`config.mk`:
```
export PLATFORM = ihp-sg13g2
export DESIGN_NAME = fifo_param
export DESIGN_NICKNAME = d
export VERILOG_FILES = /design/src/rtl/fifo_param.sv
export SDC_FILE = /design/constraint.sdc
export NUM_CORES = 1
export LEC_CHECK = 0
export BUFFER_PORTS_ARGS = -buffer_cell sg13g2_buf_2
export CORE_UTILIZATION = 60
export DETAILED_ROUTE_END_ITERATION = 10
export PLACE_DENSITY = 0.84
export SETUP_SLACK_MARGIN = 0.4
export SYNTH_ARGS = -nofsm -noshare
export SYNTH_HDL_FRONTEND = slang
export SYNTH_SLANG_ARGS = --single-unit
```
`constraint.sdc`:
```
create_clock -name clk -period 3.2 [get_ports clk]
set_clock_uncertainty 0.05 [all_clocks]
set_input_delay 0.48 -clock clk [delete_from_list [all_inputs] [get_ports clk]]
set_output_delay 0.48 -clock clk [all_outputs]
set_load 0.01 [all_outputs]
```
`src/rtl/fifo_param.sv`:
```
// Parametrised synchronous single-clock FIFO with registered read data, occupancy
// count, programmable almost-full/almost-empty thresholds and a sticky error flag.
module fifo_param #(
   parameter int DATA_WIDTH = 4,
   parameter int ADDR_WIDTH = 3
) (
   input  logic                  clk,
   input  logic                  reset,
   input  logic                  push,
   input  logic [DATA_WIDTH-1:0] data_in,
   input  logic                  pop,
   input  logic [ADDR_WIDTH:0]   af_thresh,
   input  logic [ADDR_WIDTH:0]   ae_thresh,
   output logic [DATA_WIDTH-1:0] data_out,
   output logic                  valid_out,
   output logic [ADDR_WIDTH:0]   count,
   output logic                  full,
   output logic                  empty,
   output logic                  almost_full,
   output logic                  almost_empty,
   output logic                  error
);

   localparam int DEPTH = 2 ** ADDR_WIDTH;
   localparam logic [ADDR_WIDTH:0] ONE        = {{ADDR_WIDTH{1'b0}}, 1'b1};
   localparam logic [ADDR_WIDTH:0] ZERO       = {(ADDR_WIDTH+1){1'b0}};
   localparam logic [ADDR_WIDTH:0] DEPTH_VAL  = {1'b1, {ADDR_WIDTH{1'b0}}};
   localparam logic [ADDR_WIDTH:0] DEPTH_M1   = {1'b0, {ADDR_WIDTH{1'b1}}};

   logic [DATA_WIDTH-1:0] mem [DEPTH];

   logic [ADDR_WIDTH:0]   wr_ptr_reg;
   logic [ADDR_WIDTH:0]   rd_ptr_reg;
   logic [ADDR_WIDTH:0]   count_reg;
   logic [DATA_WIDTH-1:0] data_out_reg;
   logic                  valid_out_reg;
   logic                  full_reg;
   logic                  empty_reg;
   logic                  almost_full_reg;
   logic                  almost_empty_reg;
   logic                  error_reg;

   logic                  push_ok;
   logic                  pop_ok;
   logic [ADDR_WIDTH:0]   count_next;
   logic                  full_next;
   logic                  empty_next;
   logic                  almost_full_next;
   logic                  almost_empty_next;
   logic                  error_next;

   // A push into a full FIFO is only legal when a pop frees the oldest slot this edge.
   assign push_ok = push & (~full_reg | pop);
   assign pop_ok  = pop & ~empty_reg;

   always_comb begin
      count_next = count_reg;
      if (push_ok && !pop_ok) begin
         count_next = count_reg + ONE;
      end else if (!push_ok && pop_ok) begin
         count_next = count_reg - ONE;
      end
   end

   always_comb begin
      empty_next        = (count_next == ZERO);
      full_next         = (count_next == DEPTH_VAL);
      almost_empty_next = (count_next >= ONE) && (count_next <= ae_thresh);
      almost_full_next  = (count_next >= ONE) && (count_next >= af_thresh) &&
                          (count_next <= DEPTH_M1);
      error_next        = error_reg | (push & full_reg & ~pop) | (pop & empty_reg);
   end

   // Storage is deliberately left out of reset; pointers alone define validity.
   always_ff @(posedge clk) begin
      if (push_ok) begin
         mem[wr_ptr_reg[ADDR_WIDTH-1:0]] <= data_in;
      end
   end

   always_ff @(posedge clk or negedge reset) begin
      if (!reset) begin
         wr_ptr_reg       <= ZERO;
         rd_ptr_reg       <= ZERO;
         count_reg        <= ZERO;
         data_out_reg     <= {DATA_WIDTH{1'b0}};
         valid_out_reg    <= 1'b0;
         full_reg         <= 1'b0;
         empty_reg        <= 1'b1;
         almost_full_reg  <= 1'b0;
         almost_empty_reg <= 1'b0;
         error_reg        <= 1'b0;
      end else begin
         if (push_ok) begin
            wr_ptr_reg <= wr_ptr_reg + ONE;
         end
         // Reading the old slot before the same-edge write gives read-before-write when full.
         if (pop_ok) begin
            rd_ptr_reg   <= rd_ptr_reg + ONE;
            data_out_reg <= mem[rd_ptr_reg[ADDR_WIDTH-1:0]];
         end
         valid_out_reg    <= pop_ok;
         count_reg        <= count_next;
         full_reg         <= full_next;
         empty_reg        <= empty_next;
         almost_full_reg  <= almost_full_next;
         almost_empty_reg <= almost_empty_next;
         error_reg        <= error_next;
      end
   end

   assign data_out     = data_out_reg;
   assign valid_out    = valid_out_reg;
   assign count        = count_reg;
   assign full         = full_reg;
   assign empty        = empty_reg;
   assign almost_full  = almost_full_reg;
   assign almost_empty = almost_empty_reg;
   assign error        = error_reg;

endmodule

```
==> results list, run 1 <==
- Pin slew with the least headroom to its limit: ~580 ps
- Clock tree root driver cell: sg13g2_buf_4
- CTS saw 52 sinks.
* Cell Rows: 22
* Hold buffer count at cts: 0
* Beginning of the worst register-to-register path: empty
* Critical Path End Type: register
- Portion of the post-synthesis area used by sequential elements: 57.0%
- The flow ran to the end, and the final reports show no timing, DRC or antenna violations.
- Total count of hold-check failures in the final report: 0
- The initial utilization of the core area, before any placement, comes to a little over three fifths.
- The repair_antennas step left the layout with diodes totalling 0.
- In the final layout, the share of cells above drive strength 1 is between 15 and 20%.
* Kind of start point of the critical path: primary input
- The cell family contributing the most delay on the critical path is compound AO/OA/AOI/OAI gates.
- After clock tree synthesis, the clock-pin slew on the worst setup and hold paths is approximately 50 ps.
* Final count of negative-setup-slack endpoints: 0
* Number of cells produced by synthesis: between 150 and 200
- The die covers 14700 µm².
- Mean cell area of the mapped netlist: 22.7 µm²
- Total negative slack for setup checks: 0 ps
- Cell internal power was estimated by the tool at 0.00182 W.
* Share of the clock period used by the worst path after layout: 53.6%
* Simple-gate share of the synthesized area: 10.8%
- Unique cell type count in the Yosys netlist: 30
- Placed Cells incl. Taps: approximately 260
* Mux contribution to synthesized area: between 20% and 30%
- The number of global-route vias before repair was about 1700.
* Worst path arrival time: around 1800 ps
- STA puts the critical path data required time at roughly 3300 ps.
- Of the total synthesized cell area, the portion taken by XOR and XNOR cells is 3.25%.
- Area of the core: about 7100 µm²
- In the routed design, unresolved DRC markers number 0.
- Iteration count of the initial detailed-routing pass: 4
- CP peak stage delay: ~280 ps
- Reg2Reg Depth: 7
* Clock latency on the worst-skew pair: 230 ps
* Gate power share: 29.4%
* CTS resizes: 0
- Die width: 121 µm
- H-tree levels: 3
* Sw Pwr: 0.000549 W
- Maximum ir drop on the vdd rail: 3.36 mV
- In this run the power density over the cells is around 470 nW/µm².
- Hold WC Path Type: reg2reg
* Post-route design area: 5070 µm²
- Final hold analysis gives a worst-case slack of between 200 and 250 ps.
* Compound-cell area share of the yosys netlist: approximately 5.3%
- Number of flip-flops in the largest register: 32
- Count of antenna-violating nets left after detailed routing: 0
* Origin of the worst min-delay path: data_out[1]
- GRT Total Usage: approximately 6.2%
* Total congestion overflow: 0
- Derived from the worst setup path, the maximum achievable clock frequency is 583 MHz.
- Layout overhead on the synthesized area: 13.5%
* Metal2 WL: between 3 and 4 mm
- Initial antenna violation count: 0
* Share of the core filled with cells in the final layout: between 70% and 80%
- Endpoint of the worst hold-timing path: data_out[1]
- After legalization and detailed placement, the total HPWL measured about 4.7 mm.
* Most frequently used flop master after synthesis: sg13g2_dfrbpq_1
- Wire length per cell after detailed routing: roughly 23 µm
- The final layout contains 284 nets.
- Mapped Area: between 4000 and 5000 µm²
- Warnings, synthesis: 1
- The smallest clock period supported by the final layout is computed as approximately 1700 ps.
* Pins over their fanout limit: 0
- Flop pwr share: 60.4%
- Worst reg2reg setup slack: between 1500 and 2000 ps
* Detailed router's first-iteration violation count: 47
* Highest routing layer actually used: Metal4
- Number of flip-flops and latches in the synthesized netlist: 52
- In the layout the commonest cells are sg13g2_dfrbpq_1 (52), sg13g2_mux2_1 (33), sg13g2_tiehi (32).
- Wire segments on Metal4 add up to 149 µm in the final route.
- TritonCTS built the clock tree.
- Number of max-slew violations in the final report: 0
- RePlAce Congestion: 0.467
- Height of the die: approximately 120 µm
- Max cap viols: 0
- Entering global routing, the biggest net connects 9 pins.
- Counting instances, the worst hold path has a depth of 2.
* TAP cells: 0
* Slew HR: approximately 77%
* Dominant combinational cell family by area after synthesis: multiplexers
- The clock network accounts for between 10% and 20% of the total power.
* I/O Pins: 30
- Drt total wl: 6.29 mm
* Net Sw Frac: 23.2%
- The first global-routing pass estimated approximately 10 mm of wire.
- By startpoint and endpoint, the worst setup path is classified as in2reg.
- End of the worst register-to-register path: almost_empty
- Unrepaired setup endpoints after global routing: no
- In this run the worst path has a maximum fanout of 8.
- Most common cell after layout, fill and taps aside: sg13g2_dfrbpq_1
- CTS Buffer Depth: 2
- The detailed router placed approximately 1600 vias in this run.
- Number of non-filler instances in the completed layout: between 200 and 300
- Cell with the largest stage delay on the worst path: sg13g2_xor2_1
- Placed cell areas: slightly below 5000 µm²
- Cells traversed along the worst timing path: buf_2 -> buf_1 -> nor2b_2 -> a22oi_1 -> o21ai_1 -> xor2_1 -> nor3_2 -> a221oi_1 -> a21o_1
- # Post-CTS Setup Buffers: 0
- Total CTS buffers: 9
- Vias/cell: between 5 and 6
- The routed design uses 2.88 mm of Metal3 wire.
- Static leakage: ~160 nW
* Number of buffer cells added on primary ports: 29
- The number of buffers and inverters on the critical path is 2.
-- worst max-delay path by stage --
| stage | startpoint | to | cells past startpoint |
|---|---|---|---|
| floorplan | push | almost_full | 8 |
| global placement | push | almost_empty | 9 |
| detailed placement | push | almost_empty | 9 |
| CTS | push | almost_empty | 9 |
| global route | push | almost_empty | 9 |
| finish | push | almost_empty | 9 |
-- routing by layer --
metal,vias to the layer above,global-route usage [%]
Metal3,17,10.2
Metal4,0,0
Metal2,704,15.3
Metal1,857,-
Metal5,-,0
-- power groups by stage --
stage / Clock, W / Combinational [W] / Sequential [W]
final: 0.000242 / 0.000696 / 0.00143
after global routing: 0.000268 / 0.000761 / 0.00146
after CTS: 0.000249 / 0.000704 / 0.00143
after detailed placement: 0 / 0.000699 / 0.00144
after global placement: 0 / 0.000688 / 0.00144
after floorplan: 0 / 0.000541 / 0.00141
-- stage by stage --
stage / power, W / setup WS [ps]
after detailed placement: 0.00214 / 1280
final: 0.00237 / 1490
after floorplan: 0.00195 / 1680
after global placement: 0.00213 / 1380
after CTS: 0.00238 / 1510
after global routing: 0.00249 / 1410
-- tightest hold or removal path: cells and delay by family (launching register included) --
kind,cells,cell delay [ps]
AOI/OAI and AO/OA,1,40
and+or+nand+nor,1,30
DFF,1,180
-- kinds of logic (layout without fill, tap and decap cells) --
family | count (synthesis) | count (layout)
AOI/OAI and AO/OA | 23 | 23
xor gates and xnor gates | 10 | 10
buffers and inverters | 18 | 60
DFF | 52 | 52
muxes | 41 | 41
other | 1 | 32
and+or+nand+nor | 52 | 52
-- synthesized netlist by cell type, types with 2 or more instances --
cell             instances  area share [%]
sg13g2_dfrbpq_1         52              57
sg13g2_mux2_1           33              13
sg13g2_inv_1            11             1.3
sg13g2_nand2_1          10             1.6
sg13g2_mux4_1            8             6.8
sg13g2_nand3_1           8             1.6
sg13g2_o21ai_1           8             1.6
sg13g2_nor2_1            7             1.1
sg13g2_xnor2_1           7             2.3
sg13g2_a21oi_1           6             1.2
sg13g2_buf_1             6            0.97
sg13g2_a21o_1            5             1.4
sg13g2_and2_1            5             1.0
sg13g2_nor2b_1           5             1.0
sg13g2_a22oi_1           3            0.73
sg13g2_nor2b_2           3            0.85
sg13g2_xor2_1            3            0.97
sg13g2_and3_1            2            0.57
sg13g2_nand2b_1          2            0.41
sg13g2_nor4_1            2            0.49
sg13g2_or2_1             2            0.41
-- final cells by class --
class	count	area, µm²
Timing Repair Buffer	36	314
Inverter	11	59.9
Multi-Input combinational cell	126	1770
Clock buffer	9	131
Tie cell	32	232
Sequential cell	52	2550
Fill cell	313	2070
Clock inverter	4	21.8
No activity file was read; power rests on OpenSTA's default activity.
==> inputs of run 2 (changes only) <==
--- a/config.mk
+++ b/config.mk
@@ -5,10 +5,11 @@
 export SDC_FILE = /design/constraint.sdc
 export NUM_CORES = 1
 export LEC_CHECK = 0
+export ABC_AREA = 1
 export BUFFER_PORTS_ARGS = -buffer_cell sg13g2_buf_2
-export CORE_UTILIZATION = 60
+export CORE_UTILIZATION = 57
 export DETAILED_ROUTE_END_ITERATION = 10
-export PLACE_DENSITY = 0.84
+export PLACE_DENSITY = 0.81
 export SETUP_SLACK_MARGIN = 0.4
 export SYNTH_ARGS = -nofsm -noshare
 export SYNTH_HDL_FRONTEND = slang
==> constraint.sdc (replaced) <==
create_clock -name clk -period 1.6 [get_ports clk]
set_clock_uncertainty 0.05 [all_clocks]
set_input_delay 0.24 -clock clk [delete_from_list [all_inputs] [get_ports clk]]
set_output_delay 0.24 -clock clk [all_outputs]
set_load 0.01 [all_outputs]
==> results list, run 2 <==
- Layout overhead on the synthesized area: 18.1%
- Required time of the critical path: 1670 ps (-1590 ps)
* Total CTS buffers: 9 (unchanged)
* Most frequent cells in the layout: sg13g2_nand2_1 (58), sg13g2_dfrbpq_1 (51), sg13g2_o21ai_1 (41)
* Worst-case setup slack after placement: 211 ps (-1070 ps)
* Detailed router's first-iteration violation count: 119 (+150%)
- The critical path is of the reg2reg type.
- The path class of the tightest hold or removal check is in2reg.
- The worst path uses 71.7% of the clock period.
* Mux contribution to synthesized area: 0% (-20 points)
- The detailed-route vias per instance was 5.44 (-6.9%).
- The proportion of layout cells with a drive suffix above 1 is 16.7% (+0.74 points).
* Kind of start point of the critical path: register
- Max cap viols: 0 (unchanged)
- Compound-cell area share of the yosys netlist: 10.7% (+5.4 points)
- The data arrival at the endpoint of the critical path was 1220 ps (-560 ps).
- Yosys attributes the largest share of cell area to sg13g2_dfrbpq_1 (57%), sg13g2_nand2_1 (9.3%), sg13g2_o21ai_1 (8.3%).
- The net count of the finished layout is 392 (+38%).
- Die width: 124 µm (+2.1%)
* CTS tree: done
- The unique cell type count in the Yosys netlist came to 17 (-43%).
- # clock sinks: 52 (unchanged)
- The area occupied by registers came to 2550 µm² (about the same).
- Portion of the post-synthesis area used by sequential elements: 56.5% (-0.41 points)
* Dominant combinational cell family by area after synthesis: simple AND/OR/NAND/NOR gates
- Beginning of the worst register-to-register path: empty
- The final wirelength was 7.68 mm (+22%).
- The path depth of the worst reg2reg path came to 10 (+3).
* Post-layout min period: 1150 ps
* Hold buffer count at cts: 0 (unchanged)
- Launching element of the worst setup path: empty
* Final worst slack: 452 ps (-1030 ps)
* Clock tree root driver cell: sg13g2_buf_4
* Unrepaired setup endpoints after global routing: yes
- Total count of hold-check failures in the final report: 0 (unchanged)
- Final count of negative-setup-slack endpoints: 0 (unchanged)
- Number of buffer cells added on primary ports: 29 (unchanged)
- The initial core utilization was 58.7% (-3.9 points).
* Die footprint: 15400 µm² (+4.3%)
* Simple-gate share of the synthesized area: 26.7% (+16 points)
- The placement row count is 23 (+4.5%).
* Total inserted antenna cells: 0 (unchanged)
* Number of fill cells in the layout: 376 (+20%)
- Number of flip-flops in the largest register: 32 (unchanged)
- The number of warnings reported in the yosys synthesis log was 1 (unchanged).
* Total negative slack for setup checks: 0 ps (unchanged)
* Post-route design area: 5320 µm² (+4.9%)
- The remaining antenna violation count after routing was 0 (unchanged).
* Pin slew with the least headroom to its limit: 310 ps (-268 ps)
- Most common cell after layout, fill and taps aside: sg13g2_nand2_1
- The HPWL after detailed placement is 5.79 mm (+22%).
* Vias in the first global route: 2046 (+22%)
- The worst IR drop on VDD was 8.13 mV (+140%).
- The register-to-register setup slack is 450 ps (-1230 ps).
- The count of H-tree levels built during CTS was 3 (unchanged).
- The most common cell in the synthesized netlist is sg13g2_nand2_1.
- The worst setup path is captured at a register.
- Area of the core: 7680 µm² (+7.5%)
* Mean cell area of the mapped netlist: 15.6 µm² (-31%)
- The number of max-fanout violations in the final report is 0 (unchanged).
* Total congestion overflow: 0 (unchanged)
* Height of the die: 124 µm (+2.1%)
- Power per cell area: 877 nW/µm² (+88%)
- The cell area after placement is 5000 µm² (+1.6%).
- Register clock-pin slew on the reported worst setup and hold paths: 50 ps (about the same)
* Number of max-slew violations in the final report: 0 (unchanged)
- The top-area cell type share of the netlist area was 56.5% (-0.41 points).
- The tap cell instance count is 0 (unchanged).
- Area used by multi-input combinational logic: 1770 µm² (-0.10%)
- Slew HR: 87.6% (+11 points)
- End of the worst register-to-register path: almost_empty
* Number of non-filler instances in the completed layout: 378 (+40%)
- The leakage power was 174 nW (+8.9%).
- CP max FO: 6 (-2)
- Clock latency on the worst-skew pair: 230 ps (about the same)
- Number of cells produced by synthesis: 288 (+46%)
* Outcome: finished, final reports clean
- The maximum number of pins on one net before global-route repair came to 9 (unchanged).
- Iteration count of the initial detailed-routing pass: 4 (unchanged)
- I/O Pins: 30 (unchanged)
- The average wire per standard cell is 20.3 µm (-13%).
* CTS Buffer Depth: 2 (unchanged)
* RePlAce Congestion: 0.488 (+4.4%)
* Number of flip-flops and latches in the synthesized netlist: 52 (unchanged)
- sg13g2_dfrbpq_1 takes more of the synthesized area than any other cell.
- The number of placed cells counting well taps is 349 (+36%).
- The overall track demand over capacity in global routing came to 6.91% (+0.69 points).
- The most used flip-flop cell after synthesis is sg13g2_dfrbpq_1.
- Detailed-route DRC error count: 0 (unchanged)
- Endpoint of the worst setup timing path: almost_empty
- Counting instances in the post-synthesis netlist gives the leading cell types as sg13g2_nand2_1 (58), sg13g2_dfrbpq_1 (52), sg13g2_o21ai_1 (41).
* Mapped Area: 4510 µm² (+0.73%)
- Xor and xnor fraction of the mapped netlist area: 1.61% (-1.6 points)
* Global-route wire length before repair: 12.1 mm (+20%)
- Via count: 2057 (+30%)
* Highest clock rate: just under 900 MHz
- The initial antenna violation count was 0 (unchanged).
==> run 2: changes by cell type in the layout (fill, tap and decap cells not counted), sizes merged, moves of 15 or more <==
cell,previous run,this run
mux2,33,0
inv,15,33
o21ai,8,41
nand2,10,68
nand3,8,38
buf,45,60
nand2b,2,18
==> run 2: report_power, final <==
group          internal, W  total [W]  switching (W)
sequential         0.00254    0.00277       0.000227
clock             0.000215   0.000485       0.000270
combinational     0.000586    0.00141       0.000823
total              0.00335    0.00466        0.00132
==> run 2: how the worst min path moves through the flow <==
stage | end | start | cells after the start
4_1_cts | almost_full | af_thresh[3] | 4
2_1_floorplan | mem[0][0] | mem[0][0] | 2
3_5_place_dp | mem[4][1] | mem[4][1] | 2
3_3_place_gp | mem[0][3] | mem[0][3] | 2
6_report | almost_full | af_thresh[3] | 4
5_1_grt | almost_full | af_thresh[3] | 4
==> run 2: cell families (layout without fill, tap and decap cells) <==
| group | after synthesis | count (layout) |
|---|---|---|
| and+or+nand+nor | 144 | 144 |
| AOI/OAI and AO/OA | 52 | 52 |
| DFF | 52 | 52 |
| buffers and inverters | 34 | 93 |
| xor gates and xnor gates | 5 | 5 |
| other | 1 | 32 |
==> run 2: routing by layer <==
metal	routed length, µm	part of all wire, %	track usage [%]
Metal2	4090	53	17.4
Metal3	3340	43	11.0
Metal4	258	3.4	0.123
Metal5	0	0	0
==> run 2: area by class of cell <==
type,instances,share of cell area [%]
clock buffer,9,2.45
clock inverter,4,0.409
inverter,29,3.00
multi-input combinational,201,33.2
sequential,52,47.9
tie,32,4.36
timing repair buffer,51,8.66
==> run 2: repair_timing <==
action	CTS	global route
setup buffers	6	10
cloned	0	0
resized for setup	1	4
pin swaps	4	12
endpoints found under the setup margin	16	16
==> run 2: metrics by stage <==
stage	hold slack [ps]	util, %	total power (W)
after floorplan	216	-	0.00369
after global placement	225	65.1	0.00406
after detailed placement	230	65.1	0.00411
after CTS	131	68.1	0.00462
after global routing	133	69.3	0.00496
final	150	69.3	0.00466
==> run 2: worst max-delay path: stages, from the launching register on <==
cell and delay, ps:
sg13g2_dfrbpq_2 190, sg13g2_nand2_2 90, sg13g2_nor2_2 110, sg13g2_nand2_1 80, sg13g2_nand2_1 40, sg13g2_nand3_1 130, sg13g2_nand2_2 110, sg13g2_nand2_2 70
sg13g2_nand2_1 50, sg13g2_nand2_1 50, sg13g2_nor2b_1 70
==> inputs of run 3 (changes only) <==
--- a/config.mk
+++ b/config.mk
@@ -5,7 +5,7 @@
 export SDC_FILE = /design/constraint.sdc
 export NUM_CORES = 1
 export LEC_CHECK = 0
-export ABC_AREA = 1
+export ABC_AREA = 0
 export BUFFER_PORTS_ARGS = -buffer_cell sg13g2_buf_2
 export CORE_UTILIZATION = 57
 export DETAILED_ROUTE_END_ITERATION = 10
==> constraint.sdc (replaced) <==
create_clock -name clk -period 1.1 [get_ports clk]
set_clock_uncertainty 0.05 [all_clocks]
set_input_delay 0.165 -clock clk [delete_from_list [all_inputs] [get_ports clk]]
set_output_delay 0.165 -clock clk [all_outputs]
set_load 0.01 [all_outputs]
==> results list, run 3 (same netlist as run 1, synthesis figures left out) <==
- The total I/O pin count is 30 (unchanged).
- The number of DRC markers in iteration 0 is 123 (+3.4%).
- Category of cells accounting for the largest share of critical-path delay: compound AO/OA/AOI/OAI gates
- Post-layout min period: 1290 ps (+142 ps)
* Number of non-filler instances in the completed layout: 328 (-13%)
- Detailed-route DRC error count: 0 (unchanged)
- STA classifies the critical path endpoint as a register.
- The number of antenna cells inserted is 0 (unchanged).
- Height of the die: 124 µm (-0.26%)
* Failing checks: negative setup slack
* Critical path buffer and inverter count: 1 (+1)
- Metal4 routed wirelength: 267 µm (+3.5%)
* Drt total wl: 7.93 mm (+3.3%)
- Via count: 1835 (-11%)
- The count of endpoints failing hold in the final timing report was 0 (unchanged).
- Most frequent cells in the layout: sg13g2_dfrbpq_1 (45), sg13g2_buf_2 (39), sg13g2_buf_1 (37)
- The path depth of the worst reg2reg path came to 8 (-2).
- Power per cell area: 1340 nW/µm² (+53%)
* Worst setup path category: reg2reg
- The fmax came to 775 MHz (-11%).
- Most common cell after layout, fill and taps aside: sg13g2_dfrbpq_1
* CTS Buffer Depth: 2 (unchanged)
- Iteration count of the initial detailed-routing pass: 4 (unchanged)
- The number of clock sinks is 52 (unchanged).
- Clock tree synthesis selected as its root buffer the cell sg13g2_buf_4.
* Estimated wirelength of the detail-placed design: 5.41 mm (-6.4%)
* CTS tree: done
- The net count of the finished layout came to 339 (-14%).
- Final count of negative-setup-slack endpoints: 5 (+5)
- Wire length per cell after detailed routing: 24.2 µm (+19%)
- The initial core utilization came to 58.2% (-0.43 points).
* Area used by multi-input combinational logic: 1860 µm² (+5.0%)
* Die footprint: 15300 µm² (-0.52%)
* Initial antenna violation count: 0 (unchanged)
- Number of fill cells in the layout: 293 (-22%)
* Share of the clock period used by the worst path after layout: 117% (+46 points)
- The latest clock arrival within the worst-skew pair was 230 ps (about the same).
* Total congestion overflow: 0 (unchanged)
- Unrepaired setup endpoints after global routing: yes
- Max cap viols: 0 (unchanged)
- Worst-case hold slack: 112 ps (-37.2 ps)
* Vias/cell: 5.59 (+2.8%)
- The required time of the worst setup path came to 1170 ps (-500 ps).
- Layout overhead on the synthesized area: 32.3%
- Pins over their fanout limit: 0 (unchanged)
* Beginning of the worst register-to-register path: empty
- Register clock-pin slew on the reported worst setup and hold paths: 50 ps (about the same)
- The worst setup path is launched from a register.
- Metal3 WL: 3.22 mm (-3.6%)
- The number of buffers created by CTS is 9 (unchanged).
- The area occupied by registers is 2560 µm² (+0.43%).
- The count of H-tree levels built during CTS is 3 (unchanged).
* Fraction of layout cells with a size suffix above 1: 30.5% (+14 points)
- The count of hold buffers inserted by post-cts repair was 0 (unchanged).
- The cell that appears most often on the critical path is sg13g2_a21o_1.
* TAP cells: 0 (unchanged)
- Placed Cells incl. Taps: 286 (-18%)
* Cell Rows: 23 (unchanged)
* Outcome: complete, but fails checks
- Total negative slack for setup checks: -616 ps (-616 ps)
- CP peak stage delay: 200 ps (about the same)
- The pin slew with the least headroom to its limit is 261 ps (-48.7 ps).
- End of the worst register-to-register path: almost_full
- The routability congestion estimate is 0.487 (-0.14%).
- The max-slew violation count was 0 (unchanged).
- Worst reg2reg setup slack: -190 ps (-640 ps)
- The routed length on Metal2 is 4.45 mm (+8.9%).
- Maximum ir drop on the vdd rail: 10.2 mV (+26%)
- The global-route wire length before repair came to 12.1 mm (-0.30%).
- Area of the core: 7680 µm² (unchanged)
- Number of flip-flops in the largest register: 32 (unchanged)
- Cell with the largest stage delay on the worst path: sg13g2_dfrbpq_2
* GRT Total Usage: 7.10% (+0.19 points)
- The maximum number of pins on one net before global-route repair is 9 (unchanged).
- The total of buffers placed on input and output ports came to 29 (unchanged).
* Worst path arrival time: 1360 ps (+140 ps)
* Pwr Total: 0.00793 W (+70%)
- Traced cell by cell, the critical path runs through buf_2 -> xor2_1 -> mux2_1 -> xor2_1 -> or2_1 -> a21o_1 -> a21o_1 -> a21o_1.
- The number of global-route vias before repair is 1935 (-5.4%).
* Static leakage: 161 nW (-7.2%)
- The max-slew headroom at the worst pin came to 89.6% (+1.9 points).
- The setup slack of the critical path after layout is -190 ps (-642 ps).
* Die width: 124 µm (-0.26%)
- The remaining antenna violation count after routing is 0 (unchanged).
* CP max FO: 4 (-2)
* Hold WC Path Type: in2async
[run 3: changes by cell type in the layout (fill, tap and decap cells not counted), sizes merged, moves of 3 or more]
cell,previous run,this run
a21o,0,5
and2,0,5
buf,60,103
inv,33,15
mux2,0,33
mux4,0,8
nand2,68,10
nand2b,18,2
nand3,38,8
nor2,17,8
nor2b,2,8
o21ai,41,8
xor2,0,3
[run 3: cell type report]
class / instances / area share (%)
clock buffers: 12 / 2.58
flip-flops and latches: 52 / 43.3
clock inverters: 4 / 0.368
inverters: 11 / 1.23
multi-input cells: 126 / 31.4
repair buffers: 91 / 17.2
tie cells: 32 / 3.93
[run 3: metal layers]
metal   track usage (%)  up-vias  part of all wire, %
Metal5                0        -                    0
Metal4                0        0                  3.4
Metal3             10.4       46                   41
Metal2             19.1      821                   56
Metal1                -      968                    -
[run 3: worst max-delay path by stage]
stage           from      endpoint  slack [ps]  cells past startpoint
3_5_place_dp    push  almost_empty        -240                      9
5_1_grt        empty  almost_empty        -290                      8
3_3_place_gp    push   almost_full        -150                      9
6_report       empty   almost_full        -190                      8
4_1_cts        empty   almost_full        -160                      7
2_1_floorplan  empty  almost_empty        -100                      7
[run 3: through the flow]
step	area, µm²	setup slack [ps]	util [%]
3_3_place_gp	5260	-148	68.5
2_1_floorplan	4780	-102	-
5_1_grt	5910	-292	77.0
4_1_cts	5770	-156	75.1
6_report	5910	-190	77.0
3_5_place_dp	5260	-240	68.5
[run 3: worst register-to-register path: cells and delay by family, from the launching register on]
family                    cells  stage delay, ps
AOI/OAI and AO/OA             3             360
buffers and inverters         1              80
muxes                         1             140
and+or+nand+nor               1             120
DFF                           1             200
xor gates and xnor gates      2             220
[run 3: what timing repair did]
| item | in CTS | in global routing |
|---|---|---|
| pin swaps | 17 | 9 |
| gates cloned | 0 | 0 |
| setup buffers | 19 | 7 |
| endpoints found under the setup margin | 64 | 65 |
| resized for setup | 28 | 13 |
[run 3: report_power, final]
part	internal, W	switching (W)
clock network	0.000343	0.000409
registers	0.00381	0.000400
logic	0.00185	0.00112
total	0.00600	0.00193
